===== src/rtl/lsu_pkg.sv =====
// Shared types and constants for the load/store unit controller.
// Holds the FSM states, the memory size codes and the RV32I load/store funct3 values.
package lsu_pkg;

  localparam int BUS_WIDTH_DEF = 32;

  typedef enum logic [1:0] {
    IDLE  = 2'b00,
    ISSUE = 2'b01,
    RESP  = 2'b10
  } state_e;

  typedef enum logic [1:0] {
    SZ_BYTE = 2'b00,
    SZ_HALF = 2'b01,
    SZ_WORD = 2'b10
  } size_e;

  localparam logic [2:0] F3_B  = 3'b000;
  localparam logic [2:0] F3_H  = 3'b001;
  localparam logic [2:0] F3_W  = 3'b010;
  localparam logic [2:0] F3_BU = 3'b100;
  localparam logic [2:0] F3_HU = 3'b101;

endpackage


===== src/rtl/lsu_decode.sv =====
// Combinational decode of a load/store request into access size, extension mode
// and the two error conditions (illegal funct3, misaligned address).
module lsu_decode
  import lsu_pkg::*;
(
  input  logic       we,
  input  logic [2:0] funct3,
  input  logic [1:0] addr_lo,
  output size_e      size,
  output logic       sz_ex,
  output logic       illegal,
  output logic       misaligned
);

  // NOTE: every output of a combinational block gets a default first, so no path leaves it unassigned and no latch is inferred.
  always_comb begin
    size    = SZ_BYTE;
    sz_ex   = 1'b0;
    illegal = 1'b0;
    unique case (funct3)
      F3_B:    begin size = SZ_BYTE; sz_ex = ~we; end
      F3_H:    begin size = SZ_HALF; sz_ex = ~we; end
      F3_W:    begin size = SZ_WORD; sz_ex = ~we; end
      F3_BU:   begin size = SZ_BYTE; illegal = we; end
      F3_HU:   begin size = SZ_HALF; illegal = we; end
      default: illegal = 1'b1;
    endcase
  end

  assign misaligned = ((size == SZ_HALF) && addr_lo[0]) ||
                      ((size == SZ_WORD) && (addr_lo != 2'b00));

endmodule


===== src/rtl/lsu_ctrl.sv =====
// Load/store unit controller: accepts one request at a time, drives the data memory
// port for RD_LAT cycles (or skips it on an error) and holds the response until consumed.
module lsu_ctrl
  import lsu_pkg::*;
#(
  parameter int BUS_WIDTH = BUS_WIDTH_DEF,
  parameter int RD_LAT    = 1
) (
  input  logic                 clk,
  input  logic                 rst,
  input  logic                 req_valid,
  output logic                 req_ready,
  input  logic                 req_we,
  input  logic [2:0]           req_funct3,
  input  logic [BUS_WIDTH-1:0] req_addr,
  input  logic [BUS_WIDTH-1:0] req_wdata,
  output logic                 resp_valid,
  input  logic                 resp_ready,
  output logic [BUS_WIDTH-1:0] resp_rdata,
  output logic                 resp_err,
  output logic [BUS_WIDTH-1:0] d_mem_address,
  output logic [BUS_WIDTH-1:0] d_mem_wr_data,
  output logic                 d_mem_wr_en,
  output logic [1:0]           d_mem_size,
  output logic                 d_mem_sz_ex,
  input  logic [BUS_WIDTH-1:0] d_mem_rd_data
);

  localparam logic [1:0] CNT_INIT = 2'(RD_LAT - 1);

  state_e               state, state_next;
  logic [1:0]           cnt;
  logic [BUS_WIDTH-1:0] addr_q, wdata_q, rdata_q;
  logic                 we_q, sz_ex_q, err_q;
  size_e                size_q;

  size_e dec_size;
  logic  dec_sz_ex, dec_illegal, dec_misaligned, dec_err, accept;

  lsu_decode u_decode (
    .we         (req_we),
    .funct3     (req_funct3),
    .addr_lo    (req_addr[1:0]),
    .size       (dec_size),
    .sz_ex      (dec_sz_ex),
    .illegal    (dec_illegal),
    .misaligned (dec_misaligned)
  );

  assign dec_err = dec_illegal | dec_misaligned;
  assign accept  = req_valid && (state == IDLE);

  always_comb begin
    state_next = state;
    unique case (state)
      IDLE:    if (req_valid) state_next = dec_err ? RESP : ISSUE;
      ISSUE:   if (cnt == 2'd0) state_next = RESP;
      RESP:    if (resp_ready) state_next = IDLE;
      default: state_next = IDLE;
    endcase
  end

  // NOTE: sequential state uses non-blocking assignments so every register samples pre-edge values.
  always_ff @(posedge clk) begin
    if (rst) begin
      state   <= IDLE;
      cnt     <= 2'd0;
      rdata_q <= '0;
      err_q   <= 1'b0;
    end else begin
      state <= state_next;
      if (accept) begin
        cnt     <= CNT_INIT;
        rdata_q <= '0;
        err_q   <= dec_err;
      end else if (state == ISSUE) begin
        if (cnt != 2'd0) cnt <= cnt - 2'd1;
        else if (!we_q)  rdata_q <= d_mem_rd_data;
      end
    end
  end

  // NOTE: request fields carry no reset; they are only observed while the FSM is in ISSUE, which requires a fresh capture.
  always_ff @(posedge clk) begin
    if (accept) begin
      addr_q  <= req_addr;
      wdata_q <= req_wdata;
      we_q    <= req_we;
      size_q  <= dec_size;
      sz_ex_q <= dec_sz_ex;
    end
  end

  always_comb begin
    d_mem_address = '0;
    d_mem_wr_data = '0;
    d_mem_wr_en   = 1'b0;
    d_mem_size    = 2'b00;
    d_mem_sz_ex   = 1'b0;
    if (state == ISSUE) begin
      d_mem_address = addr_q;
      d_mem_wr_data = wdata_q;
      d_mem_size    = size_q;
      d_mem_sz_ex   = sz_ex_q;
      // The counter still holds its load value only during the first ISSUE cycle.
      d_mem_wr_en   = we_q && (cnt == CNT_INIT);
    end
  end

  assign req_ready  = (state == IDLE);
  assign resp_valid = (state == RESP);
  assign resp_rdata = rdata_q;
  assign resp_err   = err_q;

endmodule

===== config.mk =====
export PLATFORM = asap7
export DESIGN_NAME = lsu_ctrl
export DESIGN_NICKNAME = d
export VERILOG_FILES = /design/src/rtl/lsu_pkg.sv /design/src/rtl/lsu_decode.sv /design/src/rtl/lsu_ctrl.sv
export SDC_FILE = /design/constraint.sdc
export NUM_CORES = 1
export LEC_CHECK = 0
export ABC_AREA = 1
export BUFFER_PORTS_ARGS = -buffer_cell BUFx2_ASAP7_75t_R
export CAP_MARGIN = 10
export CORE_MARGIN = 1.2
export CORE_UTILIZATION = 45
export CORNER = BC
export CTS_CLUSTER_DIAMETER = 10
export CTS_CLUSTER_SIZE = 40
export DETAILED_ROUTE_END_ITERATION = 10
export PLACE_DENSITY = 0.78
export SYNTH_ARGS = -nofsm -noshare
export SYNTH_HDL_FRONTEND = slang
export SYNTH_SLANG_ARGS = --single-unit

===== constraint.sdc =====
# times in ps, capacitances in fF
create_clock -name clk -period 155 [get_ports clk]
set_clock_uncertainty 10 [all_clocks]
set_input_delay 0 -clock clk [delete_from_list [all_inputs] [get_ports clk]]
set_output_delay 0 -clock clk [all_outputs]
set_load 1 [all_outputs]

### Word-level counts from Yosys, hierarchy flattened

Index checks and enable logic that the tools add are counted.

* bits in registers: 105
* input port bits: 104
* output and inout bits: 103
* word-level logic and storage cells: 54

* $add $sub $neg: 1
* eq/ne operators: 11
* mux-type cells: 12
* bitwise operators: 4
* reduce and logical (&&, ||, !) cells: 17

Operators with widths (count)
* two-way mux 32 bit: 2
* two-way mux 2 bit: 5
* == test 3 bit, second input constant: 2
* one-hot mux 2 bit (3 select lines): 1
* AND reduction 3 bit: 2
* OR reduction 2 bit: 3
* == test 2 x 1 -> 1 bit, second input constant: 2
* == test 2 bit, second input constant: 2
* logical AND 1 bit: 4
* logical NOT 2 bit: 2
* inequality test 2 x 1 -> 1 bit, second input constant: 2
* one-hot mux 2 bit (2 select lines): 1
* nonzero test 2 bit: 2
* == test 3 x 1 -> 1 bit, second input constant: 1
* == test 3 x 2 -> 1 bit, second input constant: 1
* logical NOT 3 bit: 1
* inverter 1 bit: 3
* OR reduction 3 bit: 1
* two-way mux 1 bit: 2
* inequality test 2 bit, second input constant: 1
* one-hot mux 1 bit (2 select lines): 1
* AND reduction 2 bit: 1
* subtractor 2 x 1 -> 2 bit, second input constant: 1
* logical OR 1 bit: 1
* bitwise OR 1 bit: 1

### Longest topological paths before layout

Gate-level depths: netlist of run 1.

* depth after elaboration: 10
* depth in mapped cells: 8
* depth with buffers taken out: 6

### Hierarchy

A second synthesis of run 1 with hierarchy kept.

* cell total of the unflattened synthesis: 524
* area total of the unflattened synthesis: 71.690 um2

Modules (own cells, without submodules)
* lsu_ctrl: instances 1, cells each 511, area an instance 70.407 um2, seq. area each 30.618 um2
* lsu_decode: instances 1, cells each 13, area an instance 1.283 um2, seq. area each 0.000 um2

### Worst setup path before layout of run 1

OpenSTA, ideal clock, no wires.

* path kind: register -> register
* start: register state[0]
* end: register rdata_q[10], in the netlist resp_rdata[10]
* library setup time: 15.1 ps
* arrival time: 149.7 ps
* data required time: 129.9 ps
* path slack: -19.8 ps
* cell stages (with the launch flop): 8
* path buffers: 1
* clock period less this slack: 174.8 ps
* cells stage by stage: DFFHQNx1 > INVx2 > NAND2x2 > NOR2x1 > NAND2x2 > BUFx3 > AOI21x1 > OA21x2

* longest elaborated chain between the ends: 3
* elaborated cells between the ends (all ways): 5
* classes of those cells: 1 x eq/ne; 4 x reduce/logical

RTL lines
* from (decl): line lsu_ctrl.sv:31 `state_e state, state_next;`
* from (signal assigned): line lsu_ctrl.sv:71 `state <= state_next;`
* logical NOT 2 bit: line lsu_ctrl.sv:51 `assign accept = req_valid && (state == IDLE);`
* logical AND 1 bit: line lsu_ctrl.sv:51
* OR reduction 2 bit (no source line)
* to (signal assigned): line lsu_ctrl.sv:78 `else if (!we_q) rdata_q <= d_mem_rd_data;`
* to (decl): line lsu_ctrl.sv:33 `logic [BUS_WIDTH-1:0] addr_q, wdata_q, rdata_q;`

Parallel ways exist; a longest one is shown, timed or not.
A chain may end at the register's enable or synchronous reset.

### Final worst setup path of run 1

* start: register state[0]
* end: output d_mem_address[16]

* longest elaborated chain between the ends: 2

RTL lines
* == test 2 x 1 -> 1 bit: line lsu_ctrl.sv:100 `if (state == ISSUE) begin`
* two-way mux 32 bit: line lsu_ctrl.sv:100
* to (decl): line lsu_ctrl.sv:21 `output logic [BUS_WIDTH-1:0] d_mem_address,`

Every way passes these cells.

==> results of run 1 <==
per-stage QoR:
step / util / TNS [ps] / cell area (um^2) / setup WS [ps]
floorplan: - / -1323 / 64.0 / -15.6
global route: 0.926 / -5912 / 127 / -58.6
global placement: 0.606 / -593 / 83.2 / -8.38
CTS: 0.790 / -4882 / 108 / -46.3
finish: 0.926 / -5185 / 127 / -51.9
detailed placement: 0.606 / -837 / 83.2 / -12.0
Yosys cell counts, drive strengths merged:
cell type	count
NOR2	140
DFFHQN	105
AO21	67
INV	43
AOI21	39
BUF	33
OA21	32
NAND2	8
AND2	3
AND3	2
NAND3	2
OAI21	2
AO22	1
AOI211	1
OA211	1
layout make-up:
| type | instances | share of cell area |
|---|---|---|
| timing repair buffer | 652 | 0.441 |
| multi-input combinational | 299 | 0.263 |
| sequential | 105 | 0.241 |
| tap | 86 | 0.0197 |
| clock buffer | 13 | 0.0178 |
| inverter | 43 | 0.0158 |
| clock inverter | 3 | 0.00206 |
cell families after synthesis:
group	synth area share
AO/OA/AOI/OAI	0.225
buffers and inverters	0.0745
flip-flops	0.482
AND/OR/NAND/NOR	0.218
how the worst min path moves through the flow:
stage | depth (start not counted) | to | from
detailed placement | 2 | state[0] | rst
CTS | 2 | resp_rdata[27] | d_mem_rd_data[27]
finish | 6 | state[1] | resp_ready
global route | 4 | resp_rdata[9] | d_mem_rd_data[9]
global placement | 2 | state[0] | rst
floorplan | 1 | state[0] | rst
registers in the layout (all words and copies together) (netlist names):
signal      flops
resp_err        1
size_q          2
we_q            1
state           2
addr_q         32
resp_rdata     32
sz_ex_q         1
cnt             2
wdata_q        32
per-layer routing:
metal  part of all wire  wire [um]
M4                 0.11        320
M7                    0          0
M2                 0.29        825
M3                 0.53       1510
M5                0.062        175
M6                    0          0
placed cells by master (no fill, tap or decap), drive strengths merged:
master  count
OA21       32
AND3        2
AOI211      1
OA211       1
INV        46
BUF       665
AND2        3
NAND3       2
NAND2       9
AO21       67
OAI21       2
AOI21      39
AO22        1
DFFHQN    105
NOR2      140
power groups by stage:
| stage | Combinational, mW | Sequential, mW | Clock [mW] |
|---|---|---|---|
| finish | 0.954 | 1.38 | 0.796 |
| global route | 0.978 | 1.38 | 0.815 |
| CTS | 0.737 | 1.33 | 0.777 |
| detailed placement | 0.465 | 1.35 | 0 |
| global placement | 0.459 | 1.35 | 0 |
| floorplan | 0.334 | 1.34 | 0 |
critical path: cells and delay by family, from the launching register on:
kind,cells,cell delay [ps]
simple gates,2,19
buf+inv,5,76
flops,1,46
timing repair:
| item | 4_1_cts | 5_1_grt |
|---|---|---|
| endpoints found under the setup margin | 163 | 175 |
| setup buffers | 13 | 4 |
| pin swaps | 25 | 3 |
| cloned | 25 | 3 |
| resized for setup | 163 | 73 |
| hold endpoints to repair | 105 | 103 |
| hold buffers | 168 | 201 |
==> out/metrics.cfg, run 1 <==
[status]
status = finished with violations
failed_checks = negative hold slack, negative setup slack

[global_route]
use_m3 = 0.240
grt_max_degree = 18
grt_pass1_vias = 6161
grt_pass1_wl_mm = 3.02
m4_usage = 0.0552
gr-max-usage-layer = M3
grt_use_total = 0.114
grt_util_m2 = 0.218
grt_overflow = 0

[timing]
finalSetupViolCount = 175
slew_headroom = 0.843
hold_violations = 49
clock.fmax_ghz = 4.83
rsz0062_at_grt = yes
period_minus_slack_ps = 207
whs_ps = -26.3
slew_viol_final = 0
worst_pin_slew_ps = 50.1
fin_ws_ps = -51.9
finalCritPeriodShare = 1.33

[job]
drv_cap = 0

[route]
drc = 0
drt_wl_total_mm = 2.83
drtAntennaViolNets = 0
post_drt_wl_per_cell_um = 2.36
vias_per_cell = 6.27
drt_first_pass_iters = 4
dr_total_vias = 7534
drt_iter0_markers = 126

[worst_setup_path]
crit_slowest_cell = DFFHQNx1
max_stage_delay_ps = 46
crit_arrival_ps = 197
r2r_cells = 7
start_kind = register
startpoint = state[0]
rr_startpoint = state[1]
critPathKind = reg -> out
r2r_slack_ps = -30
path_max_fanout = 5
path_cells = INVx2 -> NAND2x2 -> BUFx6f -> BUFx4f -> BUFx12f -> NOR2x1 -> BUFx3
worstSetupEndpointType = primary output
reg2reg_to = resp_rdata[18]
cp.required_ps = 145
crit_path_end = d_mem_address[16]

[clock_tree]
clock_latency_ps = 51
path_clk_slew_ps = 23
root_buffer = BUFx4
cts_made_buffers = 9
clock_path_buffers = 2
cts_tree = built
cts_sinks = 105
htreeDepth = 3

[place]
placed_cells = 777
hpwl_mm = 1.15
finalWeightedCongestion = 0.562
port_buffers = 206

[die]
start_util = 0.463
core_area_um2 = 137
dieArea_um2 = 204
rows = 43
die_h_um = 14.3
ios = 207
die_w_um = 14.3

[synth]
ys_types = 21
yosysWarnings = 1
synth_area_per_cell_um2 = 0.133
ys_seq_area_frac = 0.482
synth_top_area_cell = DFFHQNx1
ys_ff_latch = 105
syn_nets = 583
syn_area_um2 = 63.6
synth_top_area_frac = 0.482
ys_top_cells_by_area = DFFHQNx1 (48%), NOR2x1 (19%), AO21x1 (9.2%)
synth_cells = 479

[power_and_ir_drop]
leakage_nw = 85.5
total_power_mw = 3.13
clkPwrFrac = 0.254
comb_power_share = 0.305
p_sw_uw = 942
peakVddDrop_mv = 12.5
cell_internal_pwr_mw = 2.19
p_per_area_mw_per_mm2 = 24600
seqPwrFrac = 0.441
p_sw_frac = 0.301

[finish]
ff_latch_area_um2 = 30.6
drive_gt1_frac = 0.715
fin_nets = 1214
diodes = 0
multi_input_area_um2 = 33.5
nFillCells = 352
syn_to_final_growth_pct = 100
stdcell_count = 1201

[worst_hold_path]
hold_class = in -> reg

Power figures use the tool's default switching activity.
==> inputs of run 2 (changes only) <==
--- a/config.mk
+++ b/config.mk
@@ -6,14 +6,13 @@
 export NUM_CORES = 1
 export LEC_CHECK = 0
-export ABC_AREA = 1
 export BUFFER_PORTS_ARGS = -buffer_cell BUFx2_ASAP7_75t_R
 export CAP_MARGIN = 10
 export CORE_MARGIN = 1.2
-export CORE_UTILIZATION = 45
+export CORE_UTILIZATION = 46
 export CORNER = BC
 export CTS_CLUSTER_DIAMETER = 10
 export CTS_CLUSTER_SIZE = 40
 export DETAILED_ROUTE_END_ITERATION = 10
-export PLACE_DENSITY = 0.78
+export PLACE_DENSITY = 0.79
 export SYNTH_ARGS = -nofsm -noshare
 export SYNTH_HDL_FRONTEND = slang
--- a/constraint.sdc
+++ b/constraint.sdc
@@ -4,3 +4,3 @@
 set_input_delay 0 -clock clk [delete_from_list [all_inputs] [get_ports clk]]
 set_output_delay 0 -clock clk [all_outputs]
-set_load 1 [all_outputs]
+set_load 0.5 [all_outputs]
==> run 2 against run 1 <==
The flow still finishes with violations (negative hold slack, negative setup slack). First-iteration DRC count rose by 58%. Combinational power down 5.2%. Setup slack better by 3.9 ps. Clock power down 3.1%. Synthesized cell count increased by 6.7%.
==> out/metrics.cfg, run 2 <==
[worst_hold_path]
hold_end = wdata_q[6]
holdPathStages = 4
hp-start = req_wdata[6]
hold_class = in -> reg

[synth]
synth_top_area_frac = 0.445
syn_nets = 615
synth_common_cells = NOR2x1 (129), DFFHQNx1 (105), INVx1 (72), AO21x1 (67), AOI211x1 (35)
async_flop_share = 0
synth_top_area_cell = DFFHQNx1
ys_seq_area_frac = 0.445
synth_area_per_cell_um2 = 0.135
syn_area_um2 = 68.9
ys_top_cells_by_area = DFFHQNx1 (44%), NOR2x1 (16%), AOI211x1 (8.9%)
yosysMostFrequentCell = NOR2x1
ys_types = 25
synth_cells = 511
synth_ff_type = DFFHQNx1
yosysWarnings = 1
ys_ff_latch = 105

[route]
dr_total_vias = 8135
m4WireLength_um = 362
drc = 0
vias_per_cell = 6.50
drtAntennaViolNets = 0
drt_first_pass_iters = 4
dr_wl_m3_mm = 1.57
post_drt_wl_per_cell_um = 2.36
drt_iter0_markers = 199
drt_wl_total_mm = 2.95
wl_m2_um = 844

[die]
rows = 44
core_area_um2 = 144
start_util = 0.477
die_h_um = 14.6
dieArea_um2 = 214
ios = 207
die_w_um = 14.6

[timing]
fin_setup_tns_ps = -4728
clock.fmax_ghz = 4.93
hold_violations = 21
slew_viol_final = 0
rsz0062_at_grt = yes
finalCritPeriodShare = 1.31
worst_pin_slew_ps = 41.4
finalSetupViolCount = 174
period_minus_slack_ps = 203
fin_ws_ps = -48.0
whs_ps = -25.7
slew_headroom = 0.871

[clock_tree]
htreeDepth = 3
path_clk_slew_ps = 26
root_buffer = BUFx4
clock_path_buffers = 2
clock_latency_ps = 50
cts_made_buffers = 9
cts_sinks = 105
cts_tree = built

[global_route]
grt_max_degree = 22
grt_use_total = 0.112
grt_pass1_vias = 6413
grt_overflow = 0
grt_pass1_wl_mm = 3.10

[power_and_ir_drop]
peakVddDrop_mv = 9.75
total_power_mw = 3.04
leakage_nw = 81.6
p_per_area_mw_per_mm2 = 23700

[worst_setup_path]
rr_startpoint = state[1]
cp.required_ps = 145
reg2reg_to = resp_rdata[21]
start_kind = register
crit_arrival_ps = 193
worstSetupEndpointType = primary output
r2r_slack_ps = -31
path_max_fanout = 5
startpoint = state[1]
r2r_cells = 7
critPathKind = reg -> out

[finish]
fin_nets = 1263
ff_latch_area_um2 = 30.6
diodes = 0
syn_to_final_growth_pct = 86.2
layout_common_cells = BUFx2 (547), DFFHQNx1 (104), NOR2x1 (90)
stdcell_count = 1252
multi_input_area_um2 = 33.4
mostFrequentLayoutCell = BUFx2
drive_gt1_frac = 0.643
nFillCells = 389

[place]
placed_cells = 806
hpwl_mm = 1.26
finalWeightedCongestion = 0.574
port_buffers = 206

[status]
status = finished with violations
failed_checks = negative hold slack, negative setup slack

[job]
drv_cap = 0

## run 2: changes by cell type after synthesis, sizes merged, moves of 2 or more
cell / before / now
OA21: 32 / 1
BUF: 33 / 39
AOI21: 39 / 0
AND3: 2 / 6
AOI211: 1 / 35
NAND2: 8 / 5
AND4: 0 / 34
OR4: 0 / 3
AND2: 3 / 5
INV: 43 / 73
NOR2: 140 / 129
## run 2: metal layers
layer,track usage,up-vias,share of wire
M1,-,2957,-
M2,0.220,4230,0.29
M3,0.236,779,0.53
M4,0.0478,169,0.12
M5,0.0429,0,0.059
M6,0,0,0
M7,0,-,0
## run 2: how the worst max path moves through the flow
stage / endpoint / slack [ps] / cells past startpoint
4_1_cts: d_mem_address[19] / -41 / 6
2_1_floorplan: cnt[0] / -0.3 / 4
5_1_grt: d_mem_address[11] / -54 / 6
6_report: d_mem_address[29] / -48 / 6
3_5_place_dp: addr_q[25] / -3 / 4
3_3_place_gp: size_q[1] / -0.6 / 5
## run 2: repair_timing
| item | in CTS | in global routing |
|---|---|---|
| pin swaps | 6 | 19 |
| endpoints found under the hold margin | 105 | 92 |
| gates cloned | 9 | 14 |
| hold buffers | 173 | 211 |
| gates resized for setup | 83 | 90 |
| setup endpoints to repair | 95 | 174 |
| setup buffers | 19 | 5 |
## run 2: final cells by class
cell class,count,area share
clock buffer,12,0.0158
sequential,105,0.239
timing repair buffer,672,0.433
clock inverter,4,0.00637
inverter,73,0.0254
multi-input combinational,298,0.261
tap,88,0.0200
## run 2: worst max-delay path, cell delays in order (launching register included)
cell,delay [ps]
DFFHQNx2,48
BUFx6f,18
NAND2x2,13
BUFx6f,18
BUFx12f,14
NOR2x1,10
BUFx3,15
## run 2: logic make-up (layout without fill, tap and decap cells)
logic type / count (synthesis) / count (layout) / synth area share
compound gates: 109 / 109 / 0.188
buf+inv: 112 / 761 / 0.116
flops: 105 / 105 / 0.445
simple gates: 185 / 189 / 0.252
## run 2: stage by stage
stage / worst slack (ps) / area (um^2) / utilization
2_1_floorplan: -0.343 / 69.0 / -
3_3_place_gp: -0.589 / 86.4 / 0.598
3_5_place_dp: -3.34 / 86.4 / 0.598
4_1_cts: -40.6 / 107 / 0.741
5_1_grt: -53.7 / 128 / 0.888
6_report: -48.0 / 128 / 0.888
## run 2: where the power goes
| group | internal, mW | total [mW] | switching (mW) |
|---|---|---|---|
| clock network | 0.377 | 0.771 | 0.394 |
| registers | 1.21 | 1.37 | 0.157 |
| logic | 0.526 | 0.904 | 0.378 |
==> inputs of run 3 (changes only) <==
HOLD_SLACK_MARGIN = 5.0   (was unset)
==> run 3 against run 2 <==
The run still ends with negative hold slack, negative setup slack unresolved. Sequential power about the same. Cell area grew 1.3%. Via count down 1.4%. Clock power about the same. Register-to-register slack got worse by 3 ps. Maximum frequency rose by 1.2%. Die area stayed put. First-iteration DRC count rose by 11%. Setup slack improved by 2.5 ps.
==> out/metrics.cfg, run 3 (same netlist as run 2, synthesis figures left out) <==
[status]
status = finished with violations
failed_checks = negative hold slack, negative setup slack

[global_route]
grt_pass1_wl_mm = 3.11
grt_use_total = 0.113
grt_max_degree = 22
grt_pass1_vias = 6422
grt_overflow = 0

[route]
drc = 0
dr_total_vias = 8024
drt_wl_total_mm = 3.00
vias_per_cell = 6.40
drt_first_pass_iters = 4
drt_iter0_markers = 220
drtAntennaViolNets = 0
post_drt_wl_per_cell_um = 2.40

[power_and_ir_drop]
peakVddDrop_mv = 10.7
p_per_area_mw_per_mm2 = 23900
total_power_mw = 3.10
leakage_nw = 83.1

[place]
dp_slack_ps = -3.34
hpwl_mm = 1.26
port_buffers = 206
placed_cells = 806
finalWeightedCongestion = 0.574
place_area_um2 = 86.4

[finish]
stdcell_count = 1254
mostFrequentLayoutCell = BUFx2
diodes = 0
layout_common_cells = BUFx2 (544), DFFHQNx1 (104), NOR2x1 (77)
drive_gt1_frac = 0.654
design_area_um2 = 130
fin_nets = 1265
nFillCells = 362
ff_latch_area_um2 = 30.6
syn_to_final_growth_pct = 88.6
multi_input_area_um2 = 34.0

[timing]
finalCritPeriodShare = 1.29
fin_setup_tns_ps = -4886
finalSetupViolCount = 174
worst_pin_slew_ps = 41.2
period_minus_slack_ps = 201
slew_headroom = 0.871
slew_viol_final = 0
rsz0062_at_grt = yes
clock.fmax_ghz = 4.99
hold_violations = 23
whs_ps = -23.9
fin_ws_ps = -45.5

[clock_tree]
clock_path_buffers = 2
htreeDepth = 3
root_buffer = BUFx4
clock_latency_ps = 50
cts_sinks = 105
cts_made_buffers = 9
path_clk_slew_ps = 25
cts_tree = built

[worst_setup_path]
start_kind = register
worstSetupEndpointType = primary output
path_max_fanout = 8
critPathKind = reg -> out
path_cells = BUFx6f -> NAND2x2 -> BUFx3 -> BUFx12f -> NOR2x1 -> BUFx2
crit_arrival_ps = 191
max_stage_delay_ps = 48
crit_slowest_cell = DFFHQNx2
cp.required_ps = 145

[job]
drv_cap = 0

[die]
die_h_um = 14.6
die_w_um = 14.6
dieArea_um2 = 214
start_util = 0.477
rows = 44
core_area_um2 = 144
ios = 207

[worst_hold_path]
hold_class = in -> reg

-- run 3: changes by cell type in the layout (fill, tap and decap cells not counted) --
| cell | change |
|---|---|
| NOR2x2 | +13 |
| BUFx12f | +3 |
| BUFx2 | -3 |
| AND3x4 | -1 |
| BUFx6f | +4 |
| NOR2x1 | -13 |
| BUFx4f | +2 |
| BUFx3 | -3 |
-- run 3: worst max-delay path: cells and delay by family, from the launching register on --
| kind | cells | cell delay, ps |
|---|---|---|
| buf+inv | 4 | 65 |
| flops | 1 | 48 |
| simple gates | 2 | 22 |
-- run 3: power breakdown --
part | leakage, nW | switching [mW] | total (mW) | internal (mW)
logic | 64.3 | 0.393 | 0.949 | 0.556
clock network | 2.14 | 0.397 | 0.774 | 0.377
registers | 16.7 | 0.168 | 1.38 | 1.21
-- run 3: cell type report --
class	instances	area share
inverter	73	0.0250
tap	88	0.0198
clock buffer	12	0.0156
multi-input combinational	297	0.261
clock inverter	4	0.00629
sequential	105	0.236
timing repair buffer	675	0.436
-- run 3: through the flow --
stage          hold slack, ps  utilization
5_1_grt                 -26.4        0.900
2_1_floorplan           -14.7            -
4_1_cts                 -44.9        0.740
3_3_place_gp            0.542        0.598
6_report                -23.9        0.900
3_5_place_dp             1.22        0.598
-- run 3: path summary, 6_finish.rpt --
path / startpoint / endpoint / slack (ps) / depth (start not counted)
setup reg to reg: state[1] / resp_rdata[21] / -34 / 7
hold / removal: req_wdata[24] / wdata_q[24] / -24 / 4
hold reg to reg: sz_ex_q / sz_ex_q / 29 / 1
setup / recovery: state[1] / d_mem_address[11] / -46 / 6
-- run 3: routing by layer --
| layer | up-vias | global-route usage | wire [um] |
|---|---|---|---|
| M7 | - | 0 | 4 |
| M6 | 2 | 0 | 2 |
| M5 | 4 | 0.0408 | 202 |
| M4 | 192 | 0.0476 | 364 |
| M3 | 747 | 0.240 | 1540 |
| M2 | 4119 | 0.221 | 887 |
| M1 | 2960 | - | - |
-- run 3: timing repair --
action | in CTS | in global routing
setup buffers | 19 | 8
gates cloned | 9 | 16
hold buffers | 171 | 210
setup endpoints to repair | 95 | 174
resized for setup | 83 | 117
endpoints found under the hold margin | 105 | 94
pin swaps | 6 | 11
